### src/rtl/ex_md_stage.sv
// rtl/ex_md_stage.sv - execute stage: RV ALU, iterative radix-2 mul/div, N-source forwarding
// Result is registered into the EX/MEM boundary; oBusy holds ID/EX while mul/div iterates.
module ex_md_stage #(
  parameter int XLEN = 32,
  parameter int NFWD = 2
) (
  input  logic                 iClk,
  input  logic                 nRst,
  input  logic                 iStall,
  input  logic                 iFlush,
  input  logic                 iValid,
  input  logic                 iExEn,
  input  logic                 iImmEn,
  input  logic [2:0]           iFunc3,
  input  logic [6:0]           iFunc7,
  input  logic [XLEN-1:0]      iRs1,
  input  logic [XLEN-1:0]      iRs2,
  input  logic [XLEN-1:0]      iImm,
  input  logic [4:0]           iRdAddr,
  input  logic [NFWD-1:0]      iFwS1,
  input  logic [NFWD-1:0]      iFwS2,
  input  logic [NFWD*XLEN-1:0] iFwData,
  output logic                 oValid,
  output logic [4:0]           oRdAddr,
  output logic [XLEN-1:0]      oRdValue,
  output logic [XLEN-1:0]      oStoreData,
  output logic                 oBusy
);

  localparam int SW = $clog2(XLEN);
  localparam logic [SW-1:0] CNT_INIT = SW'(XLEN - 1);
  localparam logic [XLEN-1:0] MIN_VAL = {1'b1, {(XLEN-1){1'b0}}};

  typedef enum logic [1:0] {IDLE, RUN, DONE} state_t;

  state_t          state;
  logic [SW-1:0]   cnt;
  logic [XLEN-1:0] ma, mb, hi, lo;
  logic            sa, sb;
  logic [2:0]      f3;
  logic [4:0]      rd;

  logic [XLEN-1:0] fw1, fw2, op_b, alu;
  logic [SW-1:0]   shamt;
  logic            is_md, a_signed, b_signed, neg_a, neg_b;
  logic [XLEN-1:0] abs_a, abs_b;

  // Lowest index wins, so walk from the top and let lower indices overwrite.
  always_comb begin
    fw1 = iRs1;
    fw2 = iRs2;
    for (int i = NFWD - 1; i >= 0; i--) begin
      if (iFwS1[i]) fw1 = iFwData[i*XLEN +: XLEN];
      if (iFwS2[i]) fw2 = iFwData[i*XLEN +: XLEN];
    end
  end

  assign op_b  = iImmEn ? iImm : fw2;
  assign shamt = op_b[SW-1:0];
  assign is_md = iValid & iExEn & ~iImmEn & (iFunc7 == 7'b0000001);

  always_comb begin
    alu = fw1 + op_b;
    if (iValid && iExEn) begin
      case (iFunc3)
        3'd0: alu = (iFunc7[5] && !iImmEn) ? fw1 - op_b : fw1 + op_b;
        3'd1: alu = fw1 << shamt;
        3'd2: alu = {{(XLEN-1){1'b0}}, $signed(fw1) < $signed(op_b)};
        3'd3: alu = {{(XLEN-1){1'b0}}, fw1 < op_b};
        3'd4: alu = fw1 ^ op_b;
        3'd5: alu = iFunc7[5] ? XLEN'($signed(fw1) >>> shamt) : fw1 >> shamt;
        3'd6: alu = fw1 | op_b;
        3'd7: alu = fw1 & op_b;
        default: alu = fw1 + op_b;
      endcase
    end
  end

  // MUL/MULH: both signed, MULHSU: rs1 only, MULHU: neither; DIV/REM signed, DIVU/REMU not.
  assign a_signed = iFunc3[2] ? ~iFunc3[0] : (iFunc3[1:0] != 2'b11);
  assign b_signed = iFunc3[2] ? ~iFunc3[0] : ~iFunc3[1];
  assign neg_a    = a_signed & fw1[XLEN-1];
  assign neg_b    = b_signed & fw2[XLEN-1];
  assign abs_a    = neg_a ? -fw1 : fw1;
  assign abs_b    = neg_b ? -fw2 : fw2;

  logic [XLEN:0]   mul_sum, shifted, diff;
  logic [XLEN-1:0] hi_n, lo_n;

  always_comb begin
    mul_sum = {1'b0, hi} + (lo[0] ? {1'b0, ma} : '0);
    shifted = {hi, lo[XLEN-1]};
    diff    = shifted - {1'b0, mb};
    if (!f3[2]) begin
      hi_n = mul_sum[XLEN:1];
      lo_n = {mul_sum[0], lo[XLEN-1:1]};
    end else if (!diff[XLEN]) begin
      hi_n = diff[XLEN-1:0];
      lo_n = {lo[XLEN-2:0], 1'b1};
    end else begin
      hi_n = shifted[XLEN-1:0];
      lo_n = {lo[XLEN-2:0], 1'b0};
    end
  end

  logic [2*XLEN-1:0] prod_s;
  logic [XLEN-1:0]   quo, rem, md_res;

  always_comb begin
    prod_s = (sa ^ sb) ? -{hi, lo} : {hi, lo};
    quo    = (sa ^ sb) ? -lo : lo;
    rem    = sa ? -hi : hi;
    if (mb == '0) begin
      quo = '1;
      rem = sa ? -ma : ma;
    end else if (sa && sb && ma == MIN_VAL && mb == XLEN'(1)) begin
      quo = MIN_VAL;
      rem = '0;
    end
    if (f3[2])          md_res = f3[1] ? rem : quo;
    else if (f3 == 3'd0) md_res = prod_s[XLEN-1:0];
    else                md_res = prod_s[2*XLEN-1:XLEN];
  end

  always_ff @(posedge iClk or negedge nRst) begin
    if (!nRst) begin
      state <= IDLE;
      cnt <= '0;
      ma <= '0;
      mb <= '0;
      hi <= '0;
      lo <= '0;
      sa <= 1'b0;
      sb <= 1'b0;
      f3 <= '0;
      rd <= '0;
      oValid <= 1'b0;
      oRdAddr <= '0;
      oRdValue <= '0;
      oStoreData <= '0;
      oBusy <= 1'b0;
    end else if (iFlush) begin
      state <= IDLE;
      oBusy <= 1'b0;
      oValid <= 1'b0;
      oRdAddr <= '0;
      oRdValue <= '0;
      oStoreData <= '0;
    end else begin
      case (state)
        IDLE: if (!iStall) begin
          if (is_md) begin
            ma <= abs_a;
            mb <= abs_b;
            sa <= neg_a;
            sb <= neg_b;
            f3 <= iFunc3;
            rd <= iRdAddr;
            hi <= '0;
            lo <= iFunc3[2] ? abs_a : abs_b;
            cnt <= CNT_INIT;
            oValid <= 1'b0;
            oBusy <= 1'b1;
            state <= RUN;
          end else begin
            oValid <= iValid;
            oRdAddr <= iRdAddr;
            oRdValue <= alu;
            oStoreData <= fw2;
          end
        end
        RUN: begin
          hi <= hi_n;
          lo <= lo_n;
          if (cnt == '0) state <= DONE;
          else cnt <= cnt - 1'b1;
        end
        DONE: if (!iStall) begin
          oValid <= 1'b1;
          oRdAddr <= rd;
          oRdValue <= md_res;
          oStoreData <= '0;
          oBusy <= 1'b0;
          state <= IDLE;
        end
        default: state <= IDLE;
      endcase
    end
  end

endmodule

### config.mk
export PLATFORM = ihp-sg13g2
export DESIGN_NAME = ex_md_stage
export DESIGN_NICKNAME = d
export VERILOG_FILES = /design/src/rtl/ex_md_stage.sv
export SDC_FILE = /design/constraint.sdc
export NUM_CORES = 2
export LEC_CHECK = 0
export BUFFER_PORTS_ARGS = -buffer_cell sg13g2_buf_2
export CORE_ASPECT_RATIO = 1.2
export CORE_MARGIN = 20
export CORE_UTILIZATION = 64
export DETAILED_ROUTE_END_ITERATION = 10
export GPL_ROUTABILITY_DRIVEN = 0
export PLACE_DENSITY = 0.93
export REMOVE_ABC_BUFFERS = 1
export SETUP_SLACK_MARGIN = 0.5
export SYNTH_ARGS = -nofsm -noshare
export SYNTH_HDL_FRONTEND = slang
export SYNTH_SLANG_ARGS = --single-unit
### constraint.sdc
create_clock -name iClk -period 4.35 [get_ports iClk]
set_clock_uncertainty 0.15 [all_clocks]
set_input_delay 0.435 -clock iClk [delete_from_list [all_inputs] [get_ports iClk]]
set_output_delay 0.435 -clock iClk [all_outputs]
set_load 0.03 [all_outputs]
==> summary by stage <==
Status
The run finished with clean final reports.

Detailed routing
The aggregate routed wire length is between 150,000 and 200,000 um. The number of vias per cell is 7.902. The number of optimization iterations in the first detailed-route pass is 7. Dividing the detail-routed wire length by the instance count gives roughly 35 um.

After the first detailed-routing iteration, the DRC count stood at 6,082. Across all layers, the routed design uses 40,598 vias. In this run the remaining antenna-violating nets after routing total 0.

The remaining routing DRC violations is 0.

Run
The number of max-capacitance violations reported is 0.

STA
The smallest hold slack is ~0.14 ns. Setup violations remaining at the end of the flow were counted as 0. The final max-slew violation count came to 0. The slew of the pin with the lowest slew margin is slightly below 0.8 ns.

Setup total negative slack on the finished layout was measured at 0 ns. The worst setup margin is ~0.17 ns. The maximum clock frequency is 0.2392 GHz. The max-fanout violation count is 0. Setup repair after global routing could not meet its margin everywhere. Counting I/O delays and the setup requirement, the final critical path takes 4.180 ns. Of the available clock period, the critical path in the final layout requires 0.9610. The number of endpoints with negative hold slack in the final report is 0. Measured against its own limit, the worst slew margin works out to 0.6933.

GRT
The global-route wire length before repair is 243,100 um. The total routing usage reported by global routing is 0.1895. The number of antenna violations at the first check in global routing is 0. Entering global routing, the biggest net connects 9 pins. The total overflow left after global routing is 0. The number of global-route vias before repair is 32,915.

Clock network
The clock transition at the registers of the reported paths is about 0.030 ns. No sink is reached through more buffers than the 3 on the longest clock path. The H-tree generated during clock tree synthesis spans 2 levels. The number of clock sinks is roughly 220. The number of clock buffers added by TritonCTS is 32. TritonCTS built the clock tree. The clock insertion delay at the later pin of the skew report is 0.27 ns. The quantity of hold-fixing buffers added after cts is 0. The root buffer cell chosen for the clock tree is sg13g2_buf_16.

Critical path
The most prevalent standard cell on the critical path is sg13g2_buf_1. The required time of the critical path is 4.30 ns. By startpoint and endpoint, the worst setup path is classified as flop to flop. The worst setup path is launched from a flop. The critical-path cell with the highest stage delay is sg13g2_or4_1.

The delay of the slowest critical-path stage is between 0.2 and 0.25 ns. The worst register-to-register path has a setup slack of 0.17 ns. Along the worst path, the maximum fanout reaches 4. The sort of element at the end of the critical path is a flop. At the worst endpoint, the arrival time is 4.13 ns.

Yosys
Summed over all instances, the cell type with the most area after synthesis is sg13g2_dfrbpq_1. The number of different library cells used by synthesis comes to 41. The mapped netlist covers 54,370 um^2. Of the post-synthesis cell area, the dominant cell type holds 0.1946.

By area the synthesized netlist is led by sg13g2_dfrbpq_1 (19%), sg13g2_o21ai_1 (11%), sg13g2_a21oi_1 (8.1%). The gate count after technology mapping is 4,722. The fraction of the yosys area taken by sequential cells is 0.1946. The most used flip-flop cell after synthesis is sg13g2_dfrbpq_1. The dominant cell by count in the synthesized netlist is sg13g2_o21ai_1. The flip-flop and latch count after synthesis is approximately 220.

The commonest cells after synthesis are sg13g2_o21ai_1 (663), sg13g2_nand2_1 (590), sg13g2_a21oi_1 (484). The count of synthesis-stage warnings from yosys is 1. Averaged over all synthesized cells, the footprint is 11.51 um^2.

Power
The maximum vdd drop is 2.618 mV. For this design the static power due to leakage is about 2 uW. The total power per unit cell area is 116.4 nW/um^2.

Floorplan
257 I/O pins were placed. The number of rows created at floorplan is just over 80. From bottom edge to top edge, the die measures ~360 um. The die covers between 100,000 and 150,000 um^2. For this configuration, the core starts out at a cell density of 0.6529. The die outline width is 306.1 um. The core region is roughly 83,000 um^2. The well tap count is 0.

Cells and area
The net count of the finished layout is roughly 5,300. The repair_antennas step left the layout with diodes totalling 0. The synthesis-to-finish area growth is 8.950%. The post-route standard cell area excluding fillers is about 59,000 um^2. The fraction of layout cells with a size suffix above 1 is 0.1014. The filler-free cell count of the finished design is 5,138.

Place
The pre-CTS worst setup slack is around 0.11 ns. The placed wire-length estimate is 133,900 um. The number of cells in the design after placement is a little under 5,000. The standard cell area after detailed placement is 55,310 um^2. The count of port buffers added during placement is 256.

Min path
The class of the most critical hold timing path is flop to flop.
==> critical path, delay by kind of cell, from the launching register on <==
kind	cells	cell delay (ns)
XOR/XNOR	1	0.11
AND/OR/NAND/NOR	7	1.21
AO/OA/AOI/OAI	5	0.72
flip-flops	1	0.21
buffers and inverters	22	1.60
==> cells by family (layout without fill, tap and decap cells) <==
group,after synthesis,in the layout,synth area share
flip-flops,216,216,0.1946
buffers and inverters,753,1169,0.1148
XOR/XNOR,384,384,0.1025
multiplexers,150,150,0.05229
AO/OA/AOI/OAI,1473,1473,0.2670
AND/OR/NAND/NOR,1746,1746,0.2687
==> layout make-up <==
class,count,area [um^2]
Inverter,118,655.0
Timing Repair Buffer,1018,8539
Clock buffer,33,1497
Sequential cell,216,10600
Multi-Input combinational cell,3753,37950
Fill cell,3673,24040
==> path summary, 6_finish.rpt <==
check | startpoint | to | cells after the start
max | ma[1] | oRdValue[18] | 35
min | oRdValue[13] | oRdValue[13] | 2
max reg2reg | ma[1] | oRdValue[18] | 35
min reg2reg | oRdValue[13] | oRdValue[13] | 2
max in group asynchronous | nRst | mb[30] | 6
min in group asynchronous | nRst | oStoreData[7] | 1
==> sequential cells by signal, indices dropped and copies added, names as in the netlist <==
register    flops
cnt             5
f3              3
hi             32
lo             32
ma             32
mb             32
oBusy           1
oRdAddr         5
oRdValue       32
oStoreData     32
oValid          1
rd              5
sa              1
sb              1
state           2
==> cell usage in the layout, fill, tap and decap left out, types with 9 or more instances in the layout <==
cell type,instances
sg13g2_a22oi_1,104
sg13g2_or3_1,11
sg13g2_and2_1,95
sg13g2_or4_1,12
sg13g2_nand3_1,137
sg13g2_and4_1,9
sg13g2_a21o_1,125
sg13g2_nor2_2,25
sg13g2_and3_1,19
sg13g2_buf_1,673
sg13g2_nor3_2,19
sg13g2_nand3b_1,13
sg13g2_nor2b_1,46
sg13g2_buf_16,39
sg13g2_a21oi_2,28
sg13g2_xnor2_1,290
sg13g2_buf_4,11
sg13g2_inv_1,113
sg13g2_xor2_1,94
sg13g2_nand4_1,34
sg13g2_or2_1,44
sg13g2_nand2_1,573
sg13g2_nand2_2,21
sg13g2_nor4_2,16
sg13g2_nand2b_1,98
sg13g2_a221oi_1,84
sg13g2_mux2_1,141
sg13g2_nor2_1,427
sg13g2_buf_8,17
sg13g2_buf_2,311
sg13g2_o21ai_1,663
sg13g2_dfrbpq_1,208
sg13g2_a21oi_1,461
sg13g2_nor3_1,115
sg13g2_nor4_1,22
==> layer usage <==
layer | global-route usage | part of all wire | wire, um
Metal5 | 0.003545 | 0.024 | 4301
Metal4 | 0.05481 | 0.22 | 40670
Metal3 | 0.2731 | 0.38 | 69270
Metal2 | 0.4511 | 0.37 | 67250
==> what timing repair did <==
| item | CTS | global route |
|---|---|---|
| gates cloned | 0 | 0 |
| pin swaps | 29 | 144 |
| resized for setup | 15 | 168 |
| endpoints found under the setup margin | 58 | 74 |
| setup buffers | 29 | 167 |
==> power breakdown <==
group          internal [uW]  total [uW]  switching, uW
sequential              2780        2830           51.1
clock                   1100        1770            664
combinational            795        2300           1500
total                   4680        6900           2220
==> stage by stage <==
stage / power, uW / utilization
3_3_place_gp: 4794 / 0.6642
2_1_floorplan: 4103 / -
4_1_cts: 6591 / 0.6860
6_report: 6897 / 0.7113
3_5_place_dp: 4847 / 0.6642
5_1_grt: 7027 / 0.7113
Power figures use the tool's default switching activity.
